===== src/rtl/water_inlet_arbiter.sv =====
// water_inlet_arbiter
//   Shares one mains inlet valve between N_MACHINES washer controllers.
//   Grants are round-robin, one machine at a time. Each grant is followed by
//   an inlet-closed pressure-settle gap. A per-grant fill watchdog sets a
//   sticky fault on a machine whose fill never completes, and a faulted
//   machine is locked out until its fault is cleared.
// Ports:
//   clk, rst        clock, asynchronous active-high reset
//   fill_req        per-machine level request (the machine's fill_valve_on)
//   fault_clr       per-machine one-cycle pulse, clears that machine's fault
//   grant           registered one-hot (or zero) inlet grant
//   grant_id        index of the granted machine, 0 when the inlet is closed
//   inlet_valve_on  registered mains inlet enable (== |grant)
//   fill_fault      registered sticky fill-timeout flags
//   busy            high while a grant or settle period is in progress

// One sticky fault bit per machine. A set on the same edge as a clear wins.
module water_inlet_fault_cell (
  input  logic clk,
  input  logic rst,
  input  logic set,
  input  logic clr,
  output logic fault
);
  always_ff @(posedge clk or posedge rst) begin
    if (rst)      fault <= 1'b0;
    else if (set) fault <= 1'b1;
    else if (clr) fault <= 1'b0;
  end
endmodule

module water_inlet_arbiter #(
  parameter int N_MACHINES      = 4,
  parameter int MAX_FILL_CYCLES = 1000,
  parameter int SETTLE_CYCLES   = 4,
  parameter int CNT_W           = 16
) (
  input  logic                  clk,
  input  logic                  rst,
  input  logic [N_MACHINES-1:0] fill_req,
  input  logic [N_MACHINES-1:0] fault_clr,
  output logic [N_MACHINES-1:0] grant,
  output logic [2:0]            grant_id,
  output logic                  inlet_valve_on,
  output logic [N_MACHINES-1:0] fill_fault,
  output logic                  busy
);

  typedef enum logic [1:0] {IDLE, GRANT, SETTLE} state_t;

  localparam logic [CNT_W-1:0] FILL_LAST   = CNT_W'(MAX_FILL_CYCLES - 1);
  localparam logic [CNT_W-1:0] SETTLE_LOAD = CNT_W'(SETTLE_CYCLES - 1);
  localparam logic [N_MACHINES-1:0] ONE    = N_MACHINES'(1);

  state_t                  state;
  logic [2:0]              ptr;
  logic [CNT_W-1:0]        fill_cnt;
  logic [CNT_W-1:0]        settle_cnt;

  logic [N_MACHINES-1:0]   elig;
  logic [2*N_MACHINES-1:0] elig2;
  logic [N_MACHINES-1:0]   rot;
  logic                    sel_vld;
  logic [2:0]              sel_id;
  logic                    req_held;
  logic                    fill_timeout;
  logic [N_MACHINES-1:0]   fault_set;

  assign elig = fill_req & ~fill_fault;

  // Rotate the eligible set so bit 0 is the pointer position; the first set
  // bit of the rotated vector is the round-robin winner.
  assign elig2 = {elig, elig} >> ptr;
  assign rot   = elig2[N_MACHINES-1:0];

  always_comb begin
    int s;
    s       = 0;
    sel_vld = 1'b0;
    sel_id  = 3'd0;
    for (int k = 0; k < N_MACHINES; k++) begin
      if (!sel_vld && rot[k]) begin
        sel_vld = 1'b1;
        s = int'(ptr) + k;
        if (s >= N_MACHINES) s = s - N_MACHINES;
        sel_id = 3'(s);
      end
    end
  end

  // grant is one-hot, so masking avoids a variable index into fill_req.
  assign req_held     = |(fill_req & grant);
  assign fill_timeout = (state == GRANT) && req_held && (fill_cnt == FILL_LAST);
  assign fault_set    = fill_timeout ? grant : '0;

  always_ff @(posedge clk or posedge rst) begin
    if (rst) begin
      state          <= IDLE;
      ptr            <= 3'd0;
      fill_cnt       <= '0;
      settle_cnt     <= '0;
      grant          <= '0;
      grant_id       <= 3'd0;
      inlet_valve_on <= 1'b0;
      busy           <= 1'b0;
    end else begin
      case (state)
        IDLE: begin
          if (sel_vld) begin
            grant          <= ONE << sel_id;
            grant_id       <= sel_id;
            inlet_valve_on <= 1'b1;
            fill_cnt       <= '0;
            ptr            <= (sel_id == 3'(N_MACHINES - 1)) ? 3'd0 : sel_id + 3'd1;
            busy           <= 1'b1;
            state          <= GRANT;
          end
        end
        GRANT: begin
          // Normal release and timeout release close the inlet identically;
          // the timeout only differs by setting the fault bit (fault_set).
          if (!req_held || fill_cnt == FILL_LAST) begin
            grant          <= '0;
            grant_id       <= 3'd0;
            inlet_valve_on <= 1'b0;
            settle_cnt     <= SETTLE_LOAD;
            state          <= SETTLE;
          end else begin
            fill_cnt <= fill_cnt + 1'b1;
          end
        end
        SETTLE: begin
          if (settle_cnt == '0) begin
            busy  <= 1'b0;
            state <= IDLE;
          end else begin
            settle_cnt <= settle_cnt - 1'b1;
          end
        end
        default: begin
          grant          <= '0;
          grant_id       <= 3'd0;
          inlet_valve_on <= 1'b0;
          busy           <= 1'b0;
          state          <= IDLE;
        end
      endcase
    end
  end

  for (genvar i = 0; i < N_MACHINES; i++) begin : g_fault
    water_inlet_fault_cell u_cell (
      .clk   (clk),
      .rst   (rst),
      .set   (fault_set[i]),
      .clr   (fault_clr[i]),
      .fault (fill_fault[i])
    );
  end

endmodule


===== config.mk =====
export PLATFORM = asap7
export DESIGN_NAME = water_inlet_arbiter
export DESIGN_NICKNAME = d
export VERILOG_FILES = /design/src/rtl/water_inlet_arbiter.sv
export SDC_FILE = /design/constraint.sdc
export NUM_CORES = 1
export LEC_CHECK = 0
export BUFFER_PORTS_ARGS = -buffer_cell BUFx4_ASAP7_75t_R
export CAP_MARGIN = 20
export CORE_MARGIN = 1
export CORE_UTILIZATION = 50
export CORNER = BC
export CTS_BUF_LIST = BUFx4_ASAP7_75t_R
export DETAILED_ROUTE_END_ITERATION = 7
export PLACE_DENSITY = 0.7
export SYNTH_ARGS = -nofsm -noshare
export SYNTH_HDL_FRONTEND = slang
export SYNTH_SLANG_ARGS = --single-unit
export TNS_END_PERCENT = 10

===== constraint.sdc =====
# times in ps, capacitances in fF
create_clock -name clk -period 300 [get_ports clk]
set_input_delay 60 -clock clk [delete_from_list [all_inputs] [get_ports clk]]
set_output_delay 60 -clock clk [all_outputs]
set_load 5 [all_outputs]

## Word-level counts from Yosys, hierarchy flattened

Index checks and enable logic that the tools add are counted.

| cells by class | value |
|---|---|
| $add $sub $neg | 10 |
| $lt $le $gt $ge | 4 |
| eq/ne operators | 9 |
| shifts and indexed selects | 2 |
| mux-type cells | 43 |
| bitwise logic cells | 5 |
| reduce and logical (&&, ||, !) cells | 25 |

Operators by type and width:

| cell | count |
|---|---|
| $mux 16 | 4 |
| $pmux 16 s2 | 2 |
| $mux 3 | 11 |
| $add 16x1->16 const B | 1 |
| $eq 16x10->1 const B | 1 |
| $logic_not 16->1 | 1 |
| $sub 16x1->16 const B | 1 |
| $mux 1 | 15 |
| $reduce_and 3->1 | 5 |
| $ge 4x3->1 const B | 3 |
| $mux 4 | 3 |
| $pmux 4 s3 | 1 |
| $reduce_bool 2->1 | 6 |
| $sub 3x3->3 const B | 4 |
| $pmux 3 s3 | 1 |
| $add 3x2->4 const B | 2 |
| $and 4x4->4 | 2 |
| $ne 2x2->1 const B | 4 |
| $shr 8x3->4 | 1 |
| $mux 2 | 3 |
| $pmux 1 s3 | 2 |
| $pmux 2 s3 | 1 |
| $logic_and 1x1->1 | 5 |
| $add 3x1->4 const B | 1 |
| 14 further kinds | 18 |

| storage, ports and cells | value |
|---|---|
| bits in registers | 50 |
| input port bits | 10 |
| logic and storage cells | 110 |

## Logic depth before layout (Yosys ltp)

Gate-level depths: netlist (run 1).

| depth | value |
|---|---|
| depth after elaboration | 16 |
| mapped depth | 9 |
| mapped depth without buffers | 8 |

## Modules after synthesis

From an unflattened synthesis (run 1), not the netlist that was laid out.

| unflattened totals | value |
|---|---|
| cell total of the unflattened synthesis | 296 |
| area total of the unflattened synthesis | 41.043 µm² |

By module, submodules not included:

| module | times used | cells each | area each (µm²) | seq. area each (µm²) |
|---|---|---|---|---|
| water_inlet_arbiter | 1 | 272 | 38.302 | 16.680 |
| water_inlet_fault_cell | 4 | 6 | 0.685 | 0.379 |

## Least setup slack after synthesis (run 1)

Ideal clock, no wire load.

| path | value |
|---|---|
| path kind | reg2reg |
| from | reg fill_cnt[0] |
| to | reg fill_cnt[11] |
| library setup time | 14.6 ps |
| arrival | 214.5 ps |
| setup slack | 70.9 ps |
| stages on the path, launching flop included | 8 |
| path buffers | 1 |
| period minus slack after synthesis | 229.1 ps |
| cells stage by stage | DFFASRHQNx1 BUFx2 OR4x1 OR4x1 OR3x1 OA31x2 XOR2x2 AND2x2 |

| between the ends | value |
|---|---|
| longest elaborated chain between the ends | 4 |

RTL lines:

| element | RTL line | source |
|---|---|---|
| start: declaration | 57 | `logic [CNT_W-1:0] fill_cnt;` |
| start signal: assignment | 129 | `fill_cnt <= fill_cnt + 1'b1;` |
| branches (longest 4 deep; another with $add 16x1->16) | - |  |

Several ways; the timed one is not identified. The select of a mux whose other input is x is not followed.
A chain may end at the register's enable or synchronous reset.

## Final worst setup path (run 1)

| path | value |
|---|---|
| from | reg state[1] |
| to | reg settle_cnt[3] |

| between the ends | value |
|---|---|
| longest elaborated chain between the ends | 3 |

RTL lines:

| element | RTL line | source |
|---|---|---|
| start: declaration | 55 | `state_t state;` |
| start signal: assignment | 98 | `state <= IDLE;` |
| start signal: assignment | 116 | `state <= GRANT;` |
| start signal: assignment | 127 | `state <= SETTLE;` |
| $eq 2x2->1 or $eq 2x1->1 (tied branches) | 107 | `case (state)` |
| $ne 2x2->1 (no source line) (tied with other cells) | - |  |
| $reduce_and 3->1 (no source line) | - |  |
| end signal: assignment | 137 | `settle_cnt <= settle_cnt - 1'b1;` |
| end: declaration | 58 | `logic [CNT_W-1:0] settle_cnt;` |

Several ways; a longest one is shown, not always the timed one.

==> run summary, run 1 <==
The tools report the worst relative slew slack as 0.664. Busiest metal layer after global routing: M2. Among cell families on the critical path, the largest total delay comes from compound AO/OA/AOI/OAI gates. In this run the cell area measured after placement is 46.0 µm².

The starting density of the core is 0.511, and the max-slew violation total from the final report is 0. The routed design has 751 µm of wire. The floorplan step defined a core boundary enclosing 79.9 µm². Number of synthesized register bits: 48. The ratio of final minimum period to clock period was 0.830.

Counting along the longest clock path gives a buffer depth of 2. The repair_antennas step left the layout with diodes totalling 0. The top-area cell type share of the netlist area was 0.446. By count the netlist is led by 48 x DFFASRHQNx1_ASAP7_75t_R, 36 x INVx1_ASAP7_75t_R, 22 x AO21x1_ASAP7_75t_R, 16 x AND3x1_ASAP7_75t_R, 15 x NAND2x1_ASAP7_75t_R. The tools report the final instance area as 46.8 µm². The largest total area in the synthesized netlist belongs to DFFASRHQNx1_ASAP7_75t_R.

Sorting the synthesized cells by area gives the leading types as DFFASRHQNx1_ASAP7_75t_R 45%, AO21x1_ASAP7_75t_R 4.7%, INVx1_ASAP7_75t_R 3.9%. The critical path's largest stage delay works out to 65 ps. The most repeated library cell on the critical path was AO21x2_ASAP7_75t_R. Setup violations remaining at the end of the flow were counted as 0.

The number of different library cells used by synthesis comes to 41. For the clock buffer count from CTS, the log shows 5. On the critical path, the stage with the largest delay is an instance of DFFASRHQNx1_ASAP7_75t_R.

Summing internal, switching and leakage power gives 0.320 mW. The flow ran to the end, and the final reports show no timing, DRC or antenna violations. The tools report the required time of the worst setup path as 331 ps. The critical path is of the reg2reg type. The sequential share of the synthesized area was 0.446; the per-instance average area after synthesis was 0.144 µm².

The worst hold path belongs to the class in2reg. For the post-cts repair resize count, the log shows 0. The post-route clock skew is 4.00 ps, and the remaining number of nets flagged by the antenna check after routing is 0. Cell count along the critical path: 7. Start point of the worst hold path: fault_clr[0].

Setup repair after global routing left no endpoint under its margin. In this run the worst path has a maximum fanout of 9. In this run the static leakage power is 25.8 nW. The tools report the netlist area before placement as 40.8 µm². The run gives 23 as the I/O pin count. Buffers placed on the I/O ports in this run total 21. DFFASRHQNx1_ASAP7_75t_R is the most common cell in the netlist. The root cell of the clock tree was BUFx4_ASAP7_75t_R. Hold repair after CTS inserted 0 buffers. The global route total overflow was 0; the count of final hold-check violations was 0. For the overall fraction of global-route tracks in use, the log shows 0.0769.

VDD sags by at most 2.75 mV. The run gives 4020 MHz as the maximum clock frequency. The run gives 2577 as the number of global-route vias before repair. The layout overhead on the synthesized area is 14.5%.

Power spread over the standard cell area amounts to 6830 nW/µm². The cell depth of the worst min-delay path is 2. In the routed design, unresolved DRC markers number 0. The area enclosed by the die boundary was 122 µm²; the data arrival time of the critical path was 280 ps.

After technology mapping, the gate count stands at 283. After detailed routing, the average wire length per cell comes to 1.82 µm. The clock reaches the later pin of the worst-skew pair after 44 ps.

The tools report the final design utilization as 0.585. The total setup buffers inserted after CTS was 0; the fraction of final layout cells sized beyond drive strength 1 was 0.242. Before CTS, the worst setup slack after placement is 54.6 ps. The DRC marker count from the first detailed-route iteration is 85.

In the synthesized netlist the dominant register cell turns out to be DFFASRHQNx1_ASAP7_75t_R. Counting every sink on the clock net gives 48. For the number of detailed-route iterations in the first pass, the log shows 4.

The share of async-settable or async-resettable flops after synthesis works out to 1.00. After clock tree synthesis, the clock-pin slew on the worst setup and hold paths is 21 ps. M3 usage: 0.158.

The tools report the M4 usage in global routing as 0.0187. The critical path goes through INVx1, NAND2x1, AO21x2, AO21x2, INVx5, OA211x2, AOI21x1. The floorplan has 33 rows.

At the pin with the least slew margin, the transition time is 107 ps. The first global-routing pass estimated 1.23 mm of wire. The run gives 0.177 as the global routing usage on M2.

TritonCTS built the clock tree. The worst setup path is captured at a register. Launch instance of the worst register-to-register path: state[1]$_DFFE_PP0P_.

The logs give 413 for the number of standard cells in the layout, taps in and fillers out and 22.2 ps for the worst slack on hold paths. For this run, the post-layout net count is 356. After filler insertion, the fill cell instance count of the layout stands at 442. Once routing completed, OpenROAD measured the worst setup slack at 51.0 ps.

The setup TNS was 0 ps; the Yosys warning count was 1. At the end of routability-driven placement, the weighted congestion stood at 0.559. The number of cells on the worst reg-to-reg path is 7. The instance count after placement with tap cells included is 405.

From bottom edge to top edge, the die measures 11.0 µm. In this run the number of H-tree levels came out at 2. The floorplan step set the die width to 11.0 µm. The worst path in the final design needs a cycle of 249 ps, including I/O delays and setup.

Number of vias per cell after detailed routing: 7.09. The tools report the beginning of the critical path as state[1]$_DFFE_PP0P_. Together, buffers and inverters on the worst path number 2. The vias after detailed routing is 2930, and the largest net degree at the start of global routing is 49. Across the run, the number of max-cap violations was 0. The critical path startpoint category was a register.

The run gives 561 µm as the final HPWL from detailed placement.
[state kept, by name, indices dropped and copies added (netlist names)]
name                  flops
grant                     4
grant_id                  2
fill_cnt                 16
ptr                       2
g_fault.u_cell.fault      4
state                     2
settle_cnt               16
busy                      1
inlet_valve_on            1
[cell type report]
type | count | area, µm² | area share
Clock inverter | 2 | 0.131 | 0.00281
Clock buffer | 6 | 0.612 | 0.0131
Timing Repair Buffer | 24 | 2.41 | 0.0514
Inverter | 39 | 1.81 | 0.0387
Tap cell | 66 | 1.92 | 0.0412
Sequential cell | 48 | 18.2 | 0.389
Tie cell | 49 | 2.14 | 0.0458
Multi-Input combinational cell | 179 | 19.5 | 0.418
[kinds of logic after synthesis]
kind of cell              count (synthesis)  synth area share
AOI/OAI and AO/OA                        94             0.267
xor gates and xnor gates                  4            0.0157
buffers and inverters                    54            0.0736
DFF                                      48             0.446
other                                     2           0.00214
and+or+nand+nor                          81             0.196
[report_power, final]
part	switching, mW	internal (mW)	leakage, nW
Clock	0.0779	0.0509	0.538
Combinational	0.0169	0.00692	19.7
Sequential	0.0000000000000000983	0.167	5.52
Total	0.0948	0.225	25.8
[worst register-to-register path, delay by kind of cell (launching register included)]
kind | cells | stage delay, ps
compound gates | 4 | 91
buf+inv | 2 | 43
flops | 1 | 65
simple gates | 1 | 38
[path summary, 6_finish.rpt]
| path | end | slack, ps |
|---|---|---|
| worst max-delay path | settle_cnt[3]$_DFFE_PP0P_ | 51 |
| worst min register to register | g_fault[0].u_cell.fault$_DFFE_PP0P_ | 37 |
| worst max register to register | settle_cnt[3]$_DFFE_PP0P_ | 51 |
| min in group asynchronous | state[0]$_DFFE_PP0P_ | 52 |
| max in group asynchronous | g_fault[2].u_cell.fault$_DFFE_PP0P_ | 223 |
| worst min-delay path | g_fault[0].u_cell.fault$_DFFE_PP0P_ | 22 |
[layer usage]
layer	wire (µm)	vias up
M5	23	0
M6	0	0
M3	388	132
M1	-	1079
M2	297	1689
M7	0	-
M4	42	30
[placed cells by master, fill, tap and decap left out, types with 8 or more instances in the layout]
| cell type | count |
|---|---|
| BUFx4_ASAP7_75t_R | 27 |
| OA21x2_ASAP7_75t_R | 11 |
| DFFASRHQNx1_ASAP7_75t_R | 48 |
| OA211x2_ASAP7_75t_R | 10 |
| OAI21x1_ASAP7_75t_R | 12 |
| NAND2x1_ASAP7_75t_R | 15 |
| AND2x2_ASAP7_75t_R | 10 |
| AO21x1_ASAP7_75t_R | 22 |
| AND3x1_ASAP7_75t_R | 16 |
| INVx1_ASAP7_75t_R | 36 |
| OR3x1_ASAP7_75t_R | 8 |
| TIEHIx1_ASAP7_75t_R | 48 |
| OAI22x1_ASAP7_75t_R | 8 |
No activity file was read; power rests on OpenSTA's default activity.
==> run 2, diff against run 1 <==
==> constraint.sdc (replaced) <==
# times in ps, capacitances in fF
create_clock -name clk -period 234 [get_ports clk]
set_input_delay 46.8 -clock clk [delete_from_list [all_inputs] [get_ports clk]]
set_output_delay 46.8 -clock clk [all_outputs]
set_load 5 [all_outputs]
==> run 2 against run 1 <==
Power increased by 28%. Via count up 0.92%. Die area is the same. Worst hold slack got worse by 14 ps. Non-clock buffer count increased by 24. Register-to-register slack got worse by 45 ps. Critical path depth shrank 1. Flip-flop and latch count did not move. Maximum frequency increased by 9.2%. Clock power grew 27%. Worst setup slack got worse by 45 ps. Largest power group unchanged.
==> run summary, run 2 (synthesized netlist as in run 1, its figures left out) <==
In this run the post-CTS setup repair buffer count came out at 0. The number of vias per cell after detailed routing works out to 6.77. No sink is reached through more buffers than the 2 on the longest clock path.

The worst relative slew slack is 0.810, and the number of cells on the worst reg-to-reg path is 6. The max-slew violation total from the final report came out at 0. The number of antenna cells inserted is 0.

The global route total overflow was 0; the starting density of the core was 0.511. The tools report the start point of the worst hold path as fault_clr[0]. The run gives 48 as the TritonCTS sink count. Before antenna repair, the detailed router went through 4 iterations. The design internal power was 0.283 mW. The finished cells cover 48.9 µm². For this block, the via count after detailed routing is 2957. For the row count, the log shows 33. Summed over all cells, the static leakage comes to 28.7 nW. The H-tree was split into 2 levels. The number of remaining DRC errors is 0, and the data arrival time of the critical path is 259 ps. The share of power burned in registers is 0.521.

The overall fraction of global-route tracks in use came out at 0.0797. The run gives 380 as the final layout net count. The clock period could shrink to 228 ps. In this run the standard cell core region covers 79.9 µm². Setup total negative slack on the finished layout was measured at 0 ps. The fraction of final layout cells sized beyond drive strength 1 came out at 0.291. In this run the critical register-to-register path is captured at fill_cnt[11]$_DFFE_PP0P_. Fill cells in the final layout number 446.

For the portion of total power attributed to the clock network, the log shows 0.401. Critical path endpoint category: a register. For hold timing, the worst endpoint is g_fault[0].u_cell.fault$_DFFE_PP0P_. The tools report the number of maximum-capacitance violations as 0.

The worst setup path is of the reg2reg kind. Relative to the synthesized area, the layout overhead comes to 19.8%. The tightest hold path in the finished design has a slack of 8.48 ps. The slew at the pin closest to its max-slew limit is 60.9 ps.

The worst hold path belongs to the class in2reg. The run gives 0 as the count of final hold-check violations. Counting instances, the worst hold path has a depth of 2. Setup repair after global routing left no endpoint under its margin. The clock buffer count from CTS was 5. The worst setup path is launched from a register. For the final-report setup violation count, the log shows 0. TritonCTS built the clock tree.

The post-cts repair resize count was 0; the floorplan die width was 11.0 µm. The sum of routed wire length over all layers is 768 µm, and the height of the die is 11.0 µm. The tools report the DRC marker count from the first detailed-route iteration as 96.

Leaving out fill and tap cells, the most frequent cells in the layout are 48 x DFFASRHQNx1_ASAP7_75t_R, 48 x TIEHIx1_ASAP7_75t_R, 36 x INVx1_ASAP7_75t_R, 26 x BUFx4_ASAP7_75t_R, 26 x BUFx3_ASAP7_75t_R. Along the worst path, the maximum fanout reaches 6. For the wire length of the first global-routing pass, the log shows 1.27 mm. For this design the top-level I/O count stands at 23. The run gives 594 µm as the final HPWL from detailed placement. The die covers 122 µm². The root cell of the clock tree is BUFx4_ASAP7_75t_R. Ratio of final minimum period to clock period: 0.975. The worst register-to-register path begins at fill_cnt[2]$_DFFE_PP0P_. Before CTS, the worst setup slack after placement is 9.88 ps. Static timing analysis puts the maximum clock frequency at 4380 MHz.

Power spread over the standard cell area amounts to 8380 nW/µm². The run gives 0 as the remaining number of nets flagged by the antenna check after routing. The number of hold buffers added after CTS is 0, and the worst path setup slack after routing is 5.89 ps. Entering global routing, the biggest net connects 49 pins. At the end of routability-driven placement, the weighted congestion stood at 0.535.

Across the routed clock network, the largest skew measured is 3.96 ps. After detailed routing, the average wire length per cell comes to 1.76 µm. The tools report the number of global-route vias before repair as 2742. For the required time of the worst setup path, the log shows 265 ps. The combinational share of power was 0.078; the instance area after placement was 48.2 µm². The run finished with clean final reports. Across all register-to-register paths, the minimum setup slack is 6 ps. Switching share of power: 0.311. The largest vdd supply drop is 2.83 mV, and the worst-skew pair later-pin latency is 45 ps.

CTS clock-pin slew for the worst setup and hold paths: 22 ps. The largest registers in the layout are fill_cnt: 16 flops, settle_cnt: 16 flops. In this run the tool buffered the top-level ports with 21 buffer cells.

For this design the total switching power over the nets is 0.127 mW.
run 2: area by class of cell:
class,count,area [µm²],share of cell area
clock buffers,5,0.510,0.0104
multi-input cells,179,19.5,0.399
flip-flops and latches,48,18.2,0.372
tie cells,49,2.14,0.0438
clock inverters,3,0.233,0.00477
inverters,39,1.81,0.0370
repair buffers,48,4.56,0.0933
well taps,66,1.92,0.0393
run 2: worst max path at each step:
stage,slack [ps],startpoint,end
floorplan,5,fill_cnt[0]$_DFFE_PP0P_,fill_cnt[11]$_DFFE_PP0P_
global placement,12,fill_cnt[2]$_DFFE_PP0P_,fill_cnt[11]$_DFFE_PP0P_
detailed placement,10,fill_cnt[2]$_DFFE_PP0P_,fill_cnt[11]$_DFFE_PP0P_
finish,6,fill_cnt[2]$_DFFE_PP0P_,fill_cnt[11]$_DFFE_PP0P_
global route,2,fill_cnt[2]$_DFFE_PP0P_,fill_cnt[11]$_DFFE_PP0P_
CTS,8,fill_cnt[2]$_DFFE_PP0P_,fill_cnt[11]$_DFFE_PP0P_
run 2: power by group through the flow:
| stage | Sequential, mW | Clock [mW] | Combinational, mW |
|---|---|---|---|
| final | 0.214 | 0.164 | 0.0319 |
| after CTS | 0.214 | 0.167 | 0.0315 |
| after floorplan | 0.222 | 0 | 0.0209 |
| after detailed placement | 0.221 | 0 | 0.0314 |
| after global placement | 0.221 | 0 | 0.0315 |
| after global routing | 0.214 | 0.176 | 0.0336 |
run 2: critical path: stages, from the launching register on:
cell and delay, ps:
DFFASRHQNx1_ASAP7_75t_R 53, OR4x1_ASAP7_75t_R 32, OR4x1_ASAP7_75t_R 38, OR3x1_ASAP7_75t_R 23, OA31x2_ASAP7_75t_R 28, XOR2x2_ASAP7_75t_R 27
AND2x2_ASAP7_75t_R 14
run 2: per-stage QoR:
stage | cells | power [mW] | utilization
CTS | 437 | 0.412 | 0.612
global route | 437 | 0.423 | 0.612
floorplan | 330 | 0.242 | -
global placement | 429 | 0.252 | 0.603
finish | 437 | 0.410 | 0.612
detailed placement | 429 | 0.252 | 0.603
run 2: routing by layer:
| layer | wire length, µm | track usage | vias up | part of all wire |
|---|---|---|---|---|
| M7 | 0 | 0 | - | 0 |
| M6 | 0 | 0 | 0 | 0 |
| M5 | 22 | 0.0215 | 0 | 0.029 |
| M4 | 54 | 0.0151 | 27 | 0.070 |
| M3 | 400 | 0.170 | 147 | 0.52 |
| M2 | 291 | 0.180 | 1656 | 0.38 |
| M1 | - | - | 1127 | - |
